File: src/rtl/breakpoint_ctrl_pkg.sv
// -----------------------------------------------------------------------------
// breakpoint_ctrl_pkg
// Shared debug types for the hardware breakpoint unit.
//   bp_cmd_t       : breakpoint table command opcodes
//   bp_state_t     : halt sequencer states
//   BP_NUM_DEFAULT : default number of breakpoint slots
// -----------------------------------------------------------------------------
package breakpoint_ctrl_pkg;

    localparam int unsigned BP_NUM_DEFAULT = 8;

    typedef enum logic [1:0] {
        BP_ADD    = 2'd0,
        BP_REMOVE = 2'd1,
        BP_CLEAR  = 2'd2
    } bp_cmd_t;

    typedef enum logic [2:0] {
        RUN    = 3'd0,
        REQ    = 3'd1,
        WAIT   = 3'd2,
        HALTED = 3'd3,
        SKIP   = 3'd4
    } bp_state_t;

endpackage

File: src/rtl/breakpoint_ctrl_table.sv
// -----------------------------------------------------------------------------
// bp_table
// Breakpoint slot storage with lookup encoders.
//   clk, reset        : clock, synchronous active-high reset
//   i_wr_en/idx/addr  : write a valid entry into a slot
//   i_clr_en/idx      : invalidate one slot
//   i_clr_all         : invalidate every slot
//   i_pc, i_pc_valid  : fetched PC for breakpoint matching
//   i_lookup_addr     : command address for duplicate / remove lookup
//   o_match/_idx      : lowest valid slot whose address equals i_pc
//   o_free/_idx       : lowest invalid slot
//   o_present/_idx    : lowest valid slot whose address equals i_lookup_addr
//   o_count           : number of valid slots
// -----------------------------------------------------------------------------
module bp_table
    import breakpoint_ctrl_pkg::*;
#(
    parameter  int unsigned NUM_BP = BP_NUM_DEFAULT,
    parameter  int unsigned ADDR_W = 32,
    localparam int unsigned IDX_W  = $clog2(NUM_BP),
    localparam int unsigned CNT_W  = IDX_W + 1
) (
    input  logic              clk,
    input  logic              reset,
    input  logic              i_wr_en,
    input  logic [IDX_W-1:0]  i_wr_idx,
    input  logic [ADDR_W-1:0] i_wr_addr,
    input  logic              i_clr_en,
    input  logic [IDX_W-1:0]  i_clr_idx,
    input  logic              i_clr_all,
    input  logic [ADDR_W-1:0] i_pc,
    input  logic              i_pc_valid,
    input  logic [ADDR_W-1:0] i_lookup_addr,
    output logic              o_match,
    output logic [IDX_W-1:0]  o_match_idx,
    output logic              o_free,
    output logic [IDX_W-1:0]  o_free_idx,
    output logic              o_present,
    output logic [IDX_W-1:0]  o_present_idx,
    output logic [CNT_W-1:0]  o_count
);

    logic [NUM_BP-1:0] r_vld;
    logic [ADDR_W-1:0] r_addr [NUM_BP];

    always_ff @(posedge clk) begin
        if (reset) begin
            r_vld <= '0;
        end else if (i_clr_all) begin
            r_vld <= '0;
        end else begin
            if (i_wr_en)  r_vld[i_wr_idx]  <= 1'b1;
            if (i_clr_en) r_vld[i_clr_idx] <= 1'b0;
        end
    end

    // Address storage is qualified by r_vld, so it needs no reset.
    always_ff @(posedge clk) begin
        if (i_wr_en) r_addr[i_wr_idx] <= i_wr_addr;
    end

    // Ascending scans; the first hit found is kept so the lowest index wins.
    always_comb begin
        o_match       = 1'b0;
        o_match_idx   = '0;
        o_free        = 1'b0;
        o_free_idx    = '0;
        o_present     = 1'b0;
        o_present_idx = '0;
        o_count       = '0;
        for (int unsigned i = 0; i < NUM_BP; i++) begin
            if (!o_match && i_pc_valid && r_vld[i] && (r_addr[i] == i_pc)) begin
                o_match     = 1'b1;
                o_match_idx = IDX_W'(i);
            end
            if (!o_free && !r_vld[i]) begin
                o_free     = 1'b1;
                o_free_idx = IDX_W'(i);
            end
            if (!o_present && r_vld[i] && (r_addr[i] == i_lookup_addr)) begin
                o_present     = 1'b1;
                o_present_idx = IDX_W'(i);
            end
            o_count = o_count + CNT_W'(r_vld[i]);
        end
    end

endmodule

File: src/rtl/breakpoint_ctrl.sv
// -----------------------------------------------------------------------------
// breakpoint_ctrl
// Hardware PC breakpoint unit: command-driven breakpoint table plus a halt
// sequencer that pauses the MCU via the pause / in_valid / mcu_busy handshake.
//   clk, reset            : clock, synchronous active-high reset
//   i_cmd_valid/op/addr   : table command request (add / remove / clear)
//   o_cmd_ready           : command accepted this cycle when high
//   o_cmd_done, o_cmd_err : registered completion pulse and reject flag
//   i_pc, i_pc_valid      : fetched MCU PC
//   i_mcu_busy            : MCU busy acknowledge
//   i_resume              : MCU resumed pulse from the debug controller
//   o_bp_pause            : pause request to the MCU
//   o_bp_in_valid         : qualifier for o_bp_pause
//   o_hit, o_hit_idx      : halted on a breakpoint, and the slot responsible
//   o_bp_count, o_bp_full : valid slot count, table full
// -----------------------------------------------------------------------------
module breakpoint_ctrl
    import breakpoint_ctrl_pkg::*;
#(
    parameter  int unsigned NUM_BP = BP_NUM_DEFAULT,
    parameter  int unsigned ADDR_W = 32,
    localparam int unsigned IDX_W  = $clog2(NUM_BP),
    localparam int unsigned CNT_W  = IDX_W + 1
) (
    input  logic              clk,
    input  logic              reset,
    input  logic              i_cmd_valid,
    input  bp_cmd_t           i_cmd_op,
    input  logic [ADDR_W-1:0] i_cmd_addr,
    output logic              o_cmd_ready,
    output logic              o_cmd_done,
    output logic              o_cmd_err,
    input  logic [ADDR_W-1:0] i_pc,
    input  logic              i_pc_valid,
    input  logic              i_mcu_busy,
    input  logic              i_resume,
    output logic              o_bp_pause,
    output logic              o_bp_in_valid,
    output logic              o_hit,
    output logic [IDX_W-1:0]  o_hit_idx,
    output logic [CNT_W-1:0]  o_bp_count,
    output logic              o_bp_full
);

    logic              r_cmd_ready;
    logic              r_cmd_done;
    logic              r_cmd_err;
    bp_state_t         r_state;
    logic              r_bp_pause;
    logic              r_hit;
    logic [IDX_W-1:0]  r_hit_idx;
    logic [ADDR_W-1:0] r_halt_pc;

    logic              w_accept;
    logic              w_err;
    logic              w_wr_en;
    logic              w_clr_en;
    logic              w_clr_all;
    logic              w_match;
    logic [IDX_W-1:0]  w_match_idx;
    logic              w_free;
    logic [IDX_W-1:0]  w_free_idx;
    logic              w_present;
    logic [IDX_W-1:0]  w_present_idx;
    logic [CNT_W-1:0]  w_count;

    bp_table #(
        .NUM_BP (NUM_BP),
        .ADDR_W (ADDR_W)
    ) u_table (
        .clk           (clk),
        .reset         (reset),
        .i_wr_en       (w_wr_en),
        .i_wr_idx      (w_free_idx),
        .i_wr_addr     (i_cmd_addr),
        .i_clr_en      (w_clr_en),
        .i_clr_idx     (w_present_idx),
        .i_clr_all     (w_clr_all),
        .i_pc          (i_pc),
        .i_pc_valid    (i_pc_valid),
        .i_lookup_addr (i_cmd_addr),
        .o_match       (w_match),
        .o_match_idx   (w_match_idx),
        .o_free        (w_free),
        .o_free_idx    (w_free_idx),
        .o_present     (w_present),
        .o_present_idx (w_present_idx),
        .o_count       (w_count)
    );

    // ---------------------------------------------------------------- commands
    assign w_accept = i_cmd_valid && r_cmd_ready;

    always_comb begin
        w_err     = 1'b0;
        w_wr_en   = 1'b0;
        w_clr_en  = 1'b0;
        w_clr_all = 1'b0;
        case (i_cmd_op)
            BP_ADD: begin
                w_err   = (i_cmd_addr[1:0] != 2'b00) || !w_free || w_present;
                w_wr_en = w_accept && !w_err;
            end
            BP_REMOVE: begin
                w_err    = !w_present;
                w_clr_en = w_accept && w_present;
            end
            BP_CLEAR: begin
                w_clr_all = w_accept;
            end
            default: begin
                w_err = 1'b1;
            end
        endcase
    end

    // One command per two cycles: ready drops for the completion cycle.
    always_ff @(posedge clk) begin
        if (reset) begin
            r_cmd_ready <= 1'b1;
            r_cmd_done  <= 1'b0;
            r_cmd_err   <= 1'b0;
        end else begin
            r_cmd_ready <= !w_accept;
            r_cmd_done  <= w_accept;
            r_cmd_err   <= w_accept && w_err;
        end
    end

    // ---------------------------------------------------------------- halt FSM
    always_ff @(posedge clk) begin
        if (reset) begin
            r_state    <= RUN;
            r_bp_pause <= 1'b0;
            r_hit      <= 1'b0;
            r_hit_idx  <= '0;
            r_halt_pc  <= '0;
        end else begin
            case (r_state)
                RUN: begin
                    if (w_match) begin
                        r_state    <= REQ;
                        r_bp_pause <= 1'b1;
                        r_hit_idx  <= w_match_idx;
                        r_halt_pc  <= i_pc;
                    end
                end
                REQ: begin
                    if (i_mcu_busy) begin
                        r_state    <= WAIT;
                        r_bp_pause <= 1'b0;
                    end
                end
                WAIT: begin
                    if (!i_mcu_busy) begin
                        r_state <= HALTED;
                        r_hit   <= 1'b1;
                    end
                end
                HALTED: begin
                    if (i_resume) begin
                        r_state <= SKIP;
                        r_hit   <= 1'b0;
                    end
                end
                SKIP: begin
                    // Leaving SKIP evaluates the new PC like RUN would.
                    if (i_pc_valid && (i_pc != r_halt_pc)) begin
                        if (w_match) begin
                            r_state    <= REQ;
                            r_bp_pause <= 1'b1;
                            r_hit_idx  <= w_match_idx;
                            r_halt_pc  <= i_pc;
                        end else begin
                            r_state <= RUN;
                        end
                    end
                end
                default: begin
                    r_state    <= RUN;
                    r_bp_pause <= 1'b0;
                    r_hit      <= 1'b0;
                end
            endcase
        end
    end

    assign o_cmd_ready   = r_cmd_ready;
    assign o_cmd_done    = r_cmd_done;
    assign o_cmd_err     = r_cmd_err;
    assign o_bp_pause    = r_bp_pause;
    assign o_bp_in_valid = r_bp_pause;
    assign o_hit         = r_hit;
    assign o_hit_idx     = r_hit_idx;
    assign o_bp_count    = w_count;
    assign o_bp_full     = (w_count == CNT_W'(NUM_BP));

endmodule

File: config.mk
export PLATFORM = ihp-sg13g2
export DESIGN_NAME = breakpoint_ctrl
export DESIGN_NICKNAME = d
export VERILOG_FILES = /design/src/rtl/breakpoint_ctrl_pkg.sv /design/src/rtl/breakpoint_ctrl_table.sv /design/src/rtl/breakpoint_ctrl.sv
export SDC_FILE = /design/constraint.sdc
export NUM_CORES = 1
export LEC_CHECK = 0
export ABC_CLOCK_PERIOD_IN_PS = 5300
export BUFFER_PORTS_ARGS = -buffer_cell sg13g2_buf_2
export CELL_PAD_IN_SITES_DETAIL_PLACEMENT = 1
export CELL_PAD_IN_SITES_GLOBAL_PLACEMENT = 1
export CORE_MARGIN = 24
export CORE_UTILIZATION = 56
export DETAILED_ROUTE_END_ITERATION = 12
export PLACE_DENSITY_LB_ADDON = 0.25
export SLEW_MARGIN = 20
export SYNTH_ARGS = -nofsm -noshare
export SYNTH_HDL_FRONTEND = slang
export SYNTH_HIERARCHICAL = 1
export SYNTH_SLANG_ARGS = --single-unit
File: constraint.sdc
create_clock -name clk -period 5.3 [get_ports clk]
set_input_delay 0.53 -clock clk [delete_from_list [all_inputs] [get_ports clk]]
set_output_delay 0.53 -clock clk [all_outputs]
set_load 0.005 [all_outputs]
# --- After elaboration in Yosys (flattened, before gate mapping) ---
# Memories as Yosys holds them, arrays and structs flattened.
# Index checks and enable logic that the tools add are counted.
word_totals:
  reg_bits: 51
  ramBits: 256
  out_inout_bits: 14
  elab_cells: 230
  memories: 1
memory_table:
  columns: ["name", "depth", "width", "rd", "rd_clocked_by_memory_dff", "wr", "line", "source"]
  rows:
  - ["u_table.r_addr", 8, 32, 8, 0, 1, "breakpoint_ctrl_table.sv:44", "logic [ADDR_W-1:0] r_addr [NUM_BP];"]
op_classes:
  n_addsub: 7
  n_lt_le_gt_ge: 4
  eq_ne: 29
  muxes: 79
  n_bitwise: 5
  reduce_logical: 96
ops:
  columns: ["cell", "count"]
  rows:
  - ["32-bit == test", 16]
  - ["32-bit 2-to-1 mux", 2]
  - ["32-bit case mux with 2 select lines", 1]
  - ["3-bit 2-to-1 mux", 19]
  - ["1-bit logical AND", 52]
  - ["1-bit 2-to-1 mux", 40]
  - ["8-bit 2-to-1 mux", 4]
  - ["32-bit != test", 1]
  - ["1-bit logical NOT", 31]
  - ["4-bit by 1-bit adder with 4-bit output", 6]
  - ["3-bit case mux with 5 select lines", 1]
  - ["2-bit 2-to-1 mux", 6]
  - ["8-bit bitwise AND", 1]
  - ["3-bit by 4-bit < comparator with 1-bit output, second input constant", 2]
  - ["2-bit != test, second input constant", 4]
  - ["8-bit NOT", 1]
  - ["8-bit OR", 1]
  - ["1-bit demux with 3-bit select", 2]
  - ["3-bit by 2-bit == test with 1-bit output, second input constant", 2]
  - ["3-bit by 1-bit >= comparator with 1-bit output, second input constant", 2]
  - ["1-bit case mux with 3 select lines", 2]
  - ["3-bit case mux with 2 select lines", 1]
  - ["3-bit AND reduction", 2]
  - ["5-bit AND reduction", 1]
  - ["16 further kinds", 20]

# --- Depth between registers and ports, before layout ---
# Gate-level depths: netlist (run 1).
# An unclocked memory read counts as a cell.
logic_depth:
  word_depth: 42
  depth_mapped: 18
  mapped_depth_nobuf: 15

# --- By module ---
# The synthesis (run 1) kept the hierarchy.
modules_own_cells:
  columns: ["module", "n_inst", "cells_each", "area_per_inst_um2"]
  rows:
  - ["bp_table", 1, 1507, 30581.5]
  - ["breakpoint_ctrl", 1, 260, 4690.1]

# --- Worst setup path after synthesis (run 1) ---
# Ideal clock, no wire load.
synth_timing:
  kind: "input -> register"
  start: "input port i_cmd_addr[25]"
  end: "memory u_table.r_addr[6][10]"
  arrival_time_ns: 2.347
  slack_ns: 2.831
  path_stages: 17
  cell_sequence: "buf_8 -> xor2_1 -> nor4_2 -> nand4_1 -> nor4_2 -> nand4_1 -> nand2_1 -> or2_2 -> or2_1 -> or4_1 -> nor4_1 -> inv_1 -> nor2_1 -> and3_1 -> buf_1 -> buf_2 -> mux2_1"
synth_between:
  elab_chain_cells: 37
synth_rtl:
  columns: ["element", "line", "source"]
  rows:
  - ["start: declaration", "breakpoint_ctrl.sv:29", "input logic [ADDR_W-1:0] i_cmd_addr,"]
  - ["32-bit == test", "breakpoint_ctrl_table.sv:80", "if (!o_present && r_vld[i] && (r_addr[i] == i_lookup_addr)) begin"]
  - ["1-bit logical AND", "breakpoint_ctrl_table.sv:80", null]
  - ["1-bit 2-to-1 mux", "breakpoint_ctrl_table.sv:80", null]
  - ["1-bit logical NOT", "breakpoint_ctrl_table.sv:80", null]
  - ["1-bit logical AND (2 in a row)", "breakpoint_ctrl_table.sv:80", null]
  - ["1-bit 2-to-1 mux", "breakpoint_ctrl_table.sv:80", null]
  - ["1-bit logical NOT", "breakpoint_ctrl_table.sv:80", null]
  - ["1-bit logical AND (2 in a row)", "breakpoint_ctrl_table.sv:80", null]
  - ["[21 not listed]", null, null]
  - ["named net w_present", "breakpoint_ctrl.sv:63", "logic w_present;"]
  - ["1-bit logical OR *", "breakpoint_ctrl.sv:101", "w_err = (i_cmd_addr[1:0] != 2'b00) || !w_free || w_present;"]
  - ["1-bit logical NOT *", "breakpoint_ctrl.sv:102", "w_wr_en = w_accept && !w_err;"]
  - ["1-bit logical AND *", "breakpoint_ctrl.sv:102", null]
  - ["1-bit 2-to-1 mux *", "breakpoint_ctrl.sv:99", "case (i_cmd_op)"]
  - ["named net w_wr_en", "breakpoint_ctrl.sv:56", "logic w_wr_en;"]
  - ["1-bit 2-to-1 mux *", "breakpoint_ctrl_table.sv:59", "if (i_wr_en) r_addr[i_wr_idx] <= i_wr_addr;"]
  - ["1-bit 2-to-1 mux (implied by the code) *", "breakpoint_ctrl_table.sv:59", null]
  - ["end: declaration", "breakpoint_ctrl_table.sv:44", null]
# The timed path passes the listed nets; every way through them passes the cells marked *.

# --- Worst setup path in the final report (run 1) ---
layout_timing:
  start: "input port i_cmd_addr[9]"
  end: "memory u_table.r_addr[2][8]"
# Same word-level chain as after synthesis.

==> results of run 1 <==
-- metrics by stage --
step / hold WS, ns / area (um^2) / utilization (%) / setup slack, ns
final: 0.300 / 39000 / 63.3 / 1.45
after global routing: 0.322 / 39000 / 63.3 / 1.34
after CTS: 0.304 / 39000 / 63.3 / 1.60
after detailed placement: 0.297 / 36900 / 59.9 / 1.27
after global placement: 0.289 / 36900 / 59.9 / 1.26
after floorplan: 0.288 / 37500 / - / 2.83
-- sequential cells by signal, indices dropped and copies added (netlist names) --
| signal | cells |
|---|---|
| u_table/r_addr | 256 |
| o_bp_in_valid | 1 |
| r_halt_pc | 32 |
| o_cmd_ready | 1 |
| o_cmd_err | 1 |
| o_cmd_done | 1 |
| u_table/r_vld | 8 |
| o_hit | 1 |
| r_state | 3 |
| o_hit_idx | 3 |
-- cells in the final DEF, fill, tap and decap left out, types with 15 or more instances in the layout --
master and instances:
nor4_1 69, buf_16 41, dfrbpq_1 307, tiehi 307, inv_1 33, nand2b_1 15, xor2_1 269, a21oi_1 23
buf_1 161, nor3_1 20, nand2_1 18, nand4_1 84, mux2_1 284, xnor2_1 272, o21ai_1 27, nor2b_1 76
buf_2 87, nor2_1 23
-- cell type report --
type / instances / share of cell area [%]
Clock buffer: 50 / 5.32
Inverter: 34 / 0.480
Multi-Input combinational cell: 1259 / 44.9
Sequential cell: 307 / 38.6
Tie cell: 307 / 5.72
Timing Repair Buffer: 248 / 5.02
-- logic make-up after synthesis --
group,share of synthesized area [%]
compound gates,1.82
xor+xnor,22.3
buf+inv,7.77
flops,42.6
mux,14.9
other cells,0.0412
simple gates,10.6
-- how the worst max path moves through the flow --
stage,startpoint,end,cells after the start
finish,i_cmd_addr[9],u_table/r_addr[2][8],16
CTS,i_cmd_addr[9],u_table/r_addr[2][8],16
global route,i_cmd_addr[9],u_table/r_addr[2][8],17
global placement,i_cmd_addr[9],u_table/r_addr[2][24],17
detailed placement,i_cmd_addr[9],u_table/r_addr[2][25],17
floorplan,i_cmd_addr[25],u_table/r_addr[6][10],17
-- per-layer routing --
| layer | part of all wire, % | track usage [%] |
|---|---|---|
| Metal4 | 3.2 | 0.407 |
| Metal2 | 47 | 29.8 |
| Metal3 | 49 | 23.9 |
| Metal5 | 0.086 | 0 |
-- where the power goes --
part	switching, mW	internal, mW	total [mW]
Combinational	0.289	0.179	0.468
Clock	0.715	1.24	1.96
Sequential	0.0541	3.22	3.28
-- tightest hold or removal path: cells and delay by family, from the launching register on --
family             cells  cell delay, ns
DFF                    1            0.17
AOI/OAI and AO/OA      2            0.09
==> impl_metrics.csv, run 1 <==
group,metric,value,unit
outcome,status,"completed",
grt,track_usage,13.4,%
place,io_buffers,85,
setup_path,cp.required,5.49,ns
die,row_count,65,
synth,synth_most_common_cell,"dfrbpq_1",
setup_path,r2r-end,"u_table/r_addr[2][8]",
grt,grt_remaining_overflow,0,
die,num_tap_cells,0,
place,gp_congestion,0.548,
setup_path,r2r_start,"u_table/r_vld[3]",
synth,synth_top_cell_by_area,"dfrbpq_1",
setup_path,arrival,4.04,ns
pwr,vdd_drop_max,3.66,mV
cells_and_area,final_layout_size_suffix_gt1_share,7.26,%
cells_and_area,regArea,15000,um^2
place,dp_hpwl,74.0,mm
setup_path,reg2reg_depth,15,
synth,yosysUniqueCellTypes,37,
sta,setup_tns,0,ns
worst_hold_path,holdPathEnd,"o_hit",
pwr,power.total,5.71,mW
cells_and_area,fin_cells,2205,
die,dieArea,89400,um^2
sta,timing.final.crit_share,72.6,%
setup_path,start_kind,"primary input",
grt,grt_pass1_wl,131,mm
synth,synth.cells.most_frequent,"307 x dfrbpq_1, 284 x mux2_1, 272 x xnor2_1",
synth,avgSynthCellArea,20.0,um^2
clock_tree,clk_pin_slew_worst_paths,0.03,ns
pwr,powerDensity,146,nW/um^2
worst_hold_path,hold_path_depth,2,
routing,metal3_length,45.6,mm
setup_path,path_cells,"buf_2, buf_1, buf_1, xor2_1, nor4_1, nand4_1, or4_1, nand2_1, or2_2, or2_1, or4_1, nor4_1, inv_1, nor3_1, buf_1, mux2_1",
clock_tree,cts_buffers,48,
routing,wl_metal4,2.96,mm
place,dp.cells,2155,
die,core,61600,um^2
run,maxCapViolations,0,
synth,synth_area_leaders,"dfrbpq_1 43%, mux2_1 15%, xnor2_1 11%",
sta,drv_fanout,0,
clock_tree,h-tree-depth,3,
clock_tree,cts_max_path_buffers,3,
die,die_h,299,um
setup_path,crit_fanout,8,
setup_path,slowest_stage,"nor3_1",
sta,finalClockSkew,0.0154,ns
clock_tree,insertion_delay,0.32,ns
sta,fin_crit,3.85,ns
clock_tree,cts_tree,"built",
cells_and_area,n_fill_cell,3754,
grt,antenna_found_initial,0,
sta,finalHoldViolCount,0,
clock_tree,cts-root-buf,"buf_8",
grt,grt_max_degree,9,
setup_path,path_delay_family,"simple AND/OR/NAND/NOR gates",
clock_tree,cts_setup_buffers,0,
die,die_w,299,um
sta,relSlewSlack,59.7,%
setup_path,cp.buffers_inverters,5,
pwr,p_leak,1420,nW
cells_and_area,multiInputGateArea,17500,um^2
worst_hold_path,hold_path_class,"flip-flop to flip-flop",
cells_and_area,area.growth.synth_to_final,10.5,%
worst_hold_path,hp-start,"o_hit",
routing,routed_wl,92.3,mm
synth,synth_top_area_share,42.6,%
setup_path,crit_top_cell,"buf_1",
synth,synth_seq_cells,307,
synth,seq_area_frac_synth,42.6,%
sta,report.final.slew_viol_count,0,
routing,wl_per_cell,41.9,um
routing,viasPerCell,6.34,
sta,rsz0062_at_grt,"false",
sta,tightest_slew,1.01,ns
clock_tree,holdBufCountCts,0,
grt,grt_pass1_vias,15000,
die,io_pins,86,
sta,setup_violations,0,
synth,syn_area,35300,um^2
synth,ys.flop_type,"dfrbpq_1",
clock_tree,cts_resized,0,
routing,vias,14000,
setup_path,r2r_slack,1.88,ns
routing,drt_pre_antenna_iters,4,
routing,ant_nets,0,
die,initial_utilization,57.3,%
cells_and_area,finalNetCount,2277,
synth,syn_inst,1767,
routing,first_iter_violations,856,
routing,metal2_length,43.7,mm
setup_path,critPathMaxStageDelay,0.80,ns
setup_path,cp-end-kind,"flip-flop",
sta,timing.fmax,260,MHz
routing,drc_errors,0,
clock_tree,cts_num_sinks,307,
synth,yosys_warnings,4,
cells_and_area,antenna_cells,0,
setup_path,timing_worst_setup_path_type,"primary input to flip-flop",
No activity file was read; power rests on OpenSTA's default activity.
==> run 2, diff against run 1 <==
Settings changed: ABC_CLOCK_PERIOD_IN_PS 5300 to 3930, CORE_UTILIZATION 56 to 52.
Clock period 5.3 ns to 3.93 ns, I/O delays scaled along.
==> impl_metrics.csv, run 2 (synthesis results as in run 1) <==
group,metric,value,unit
outcome,status,"completed",
cells_and_area,final_layout_size_suffix_gt1_share,8.55,%
pwr,pwr-share-seq,57.3,%
sta,setup_violations,0,
sta,fin_crit,3.12,ns
setup_path,cp-end-kind,"flip-flop",
setup_path,cp.required,4.13,ns
die,die_h,308,um
sta,report.final.slew_viol_count,0,
pwr,vdd_drop_max,6.26,mV
place,gp_congestion,0.552,
cells_and_area,stdcell_area,39100,um^2
cells_and_area,top_register,"u_table/r_addr",
pwr,p_int,6.27,mW
setup_path,cp.buffers_inverters,4,
die,core,66900,um^2
grt,track_usage,13.0,%
run,maxCapViolations,0,
routing,wl_per_cell,42.9,um
setup_path,reg2reg_depth,16,
sta,drv_fanout,0,
cells_and_area,finalNetCount,2282,
routing,vias,14100,
worst_hold_path,holdPathEnd,"u_table/r_addr[5][30]",
pwr,p_leak,1760,nW
setup_path,critPathMaxStageDelay,0.34,ns
grt,grt_max_degree,9,
grt,use_metal3,23.2,%
sta,hold_ws,0.298,ns
die,num_tap_cells,0,
cells_and_area,n_fill_cell,4148,
clock_tree,cts_buffers,48,
cells_and_area,antenna_cells,0,
cells_and_area,final_util,58.5,%
worst_hold_path,hp-start,"i_cmd_addr[30]",
grt,use_metal2,29.0,%
routing,ant_nets,0,
grt,grt_pass1_wl,133,mm
setup_path,r2r-end,"u_table/r_addr[0][3]",
setup_path,slowest_stage,"buf_1",
clock_tree,insertion_delay,0.32,ns
clock_tree,clk_pin_slew_worst_paths,0.03,ns
cells_and_area,reg_top3,"u_table/r_addr x256, r_halt_pc x32, u_table/r_vld x8",
clock_tree,h-tree-depth,3,
routing,drc_errors,0,
grt,use_metal4,0.351,%
clock_tree,cts_setup_buffers,0,
clock_tree,cts_max_path_buffers,3,
worst_hold_path,hold_path_class,"primary input to flip-flop",
setup_path,crit_fanout,8,
setup_path,r2r_start,"u_table/r_addr[4][9]",
setup_path,timing_worst_setup_path_type,"primary input to flip-flop",
worst_hold_path,hold_path_depth,2,
place,io_buffers,85,
die,dieArea,95100,um^2
pwr,comb_power_share,8.3,%
sta,timing.final.crit_share,79.3,%
sta,setup_tns,0,ns
routing,first_iter_violations,905,
cells_and_area,area.growth.synth_to_final,10.9,%
sta,finalHoldViolCount,0,
setup_path,path_delay_family,"simple AND/OR/NAND/NOR gates",
grt,antenna_found_initial,0,
grt,grt_remaining_overflow,0,
setup_path,path_cells,"buf_2, buf_1, xor2_1, nor4_1, nand4_1, nor3_1, nand4_1, nand2_1, nand2b_1, or2_1, or4_1, nor4_1, inv_1, nor2_1, and3_1, buf_1, mux2_1",
setup_path,start_kind,"primary input",
die,io_pins,86,
pwr,powerDensity,197,nW/um^2
grt,grt-busiest-layer,"Metal2",
die,initial_utilization,52.7,%
sta,tightest_slew,0.563,ns
place,dp_hpwl,76.5,mm
setup_path,r2r_slack,1.07,ns
grt,grt_pass1_vias,15000,
die,row_count,68,
setup_path,arrival,3.32,ns
sta,finalClockSkew,0.00913,ns
clock_tree,cts_tree,"built",
routing,routed_wl,94.9,mm
place,postPlaceCellArea,37000,um^2
die,die_w,308,um
sta,relSlewSlack,77.5,%
pwr,clkPwrFrac,34.4,%
routing,viasPerCell,6.37,
clock_tree,cts_resized,0,
clock_tree,holdBufCountCts,0,
cells_and_area,mostFrequentLayoutCells,"307 x dfrbpq_1, 307 x tiehi, 284 x mux2_1, 272 x xnor2_1, 269 x xor2_1",
clock_tree,cts-root-buf,"buf_8",
sta,timing.fmax,321,MHz
sta,rsz0062_at_grt,"false",
pwr,p_sw_share,18.7,%
pwr,p_switching,1.44,mW
cells_and_area,largest_reg_flops,256,
clock_tree,cts_num_sinks,307,
routing,drt_pre_antenna_iters,5,
==> run 2: changes by cell type in the layout (fill, tap and decap cells not counted) <==
| cell | previous run | this run |
|---|---|---|
| buf_1 | 161 | 137 |
| buf_2 | 87 | 110 |
| buf_4 | 0 | 3 |
| buf_8 | 9 | 12 |
==> run 2: power by group through the flow <==
stage               registers, mW  clock network (mW)  logic, mW
floorplan                    4.43                   0      0.449
global placement             4.45                   0      0.603
detailed placement           4.45                   0      0.611
CTS                          4.42                2.64      0.619
global route                 4.42                2.75      0.684
finish                       4.42                2.66      0.641
==> run 2: final cells by class <==
type                    count  area (um^2)  share of cell area [%]
clock buffers              50         2070                    5.30
inverters                  34          187                   0.478
multi-input cells        1259        17500                    44.7
flip-flops and latches    307        15000                    38.5
tie cells                 307         2230                    5.70
repair buffers            253         2110                    5.39
==> run 2: worst register-to-register path, stage by stage (launching register included) <==
cell      delay, ns
dfrbpq_1       0.22
xor2_1         0.12
nor4_1         0.28
nand4_1        0.27
nor4_2         0.19
nand4_1        0.27
nand2_1        0.08
or2_2          0.10
or2_1          0.13
or4_1          0.14
nor4_1         0.07
inv_1          0.08
nor2_1         0.07
nand2_1        0.08
buf_2          0.19
buf_1          0.26
mux2_1         0.22
==> run 2: through the flow <==
stage	total power, mW	setup WS (ns)	instances
final	7.71	0.813	2210
after global routing	7.86	0.745	2210
after CTS	7.68	0.974	2210
after detailed placement	5.06	0.611	2160
after global placement	5.05	0.638	2160
after floorplan	4.88	1.60	2072
==> run 2: worst max path at each step <==
| stage | startpoint | to | slack [ns] | depth (start not counted) |
|---|---|---|---|---|
| after floorplan | i_cmd_addr[25] | u_table/r_addr[6][10] | 1.60 | 17 |
| after global placement | i_pc[22] | r_halt_pc[7] | 0.64 | 14 |
| after CTS | i_cmd_addr[2] | u_table/r_addr[6][2] | 0.97 | 16 |
| final | i_cmd_addr[9] | u_table/r_addr[6][2] | 0.81 | 17 |
| after detailed placement | i_cmd_addr[9] | u_table/r_addr[6][2] | 0.61 | 17 |
| after global routing | i_cmd_addr[9] | u_table/r_addr[6][2] | 0.75 | 17 |
==> run 2: routing by layer <==
| metal | vias to the layer above | wire length (um) |
|---|---|---|
| Metal1 | 6804 | - |
| Metal4 | 13 | 3260 |
| Metal3 | 409 | 47200 |
| Metal2 | 6861 | 44300 |
| Metal5 | - | 150 |
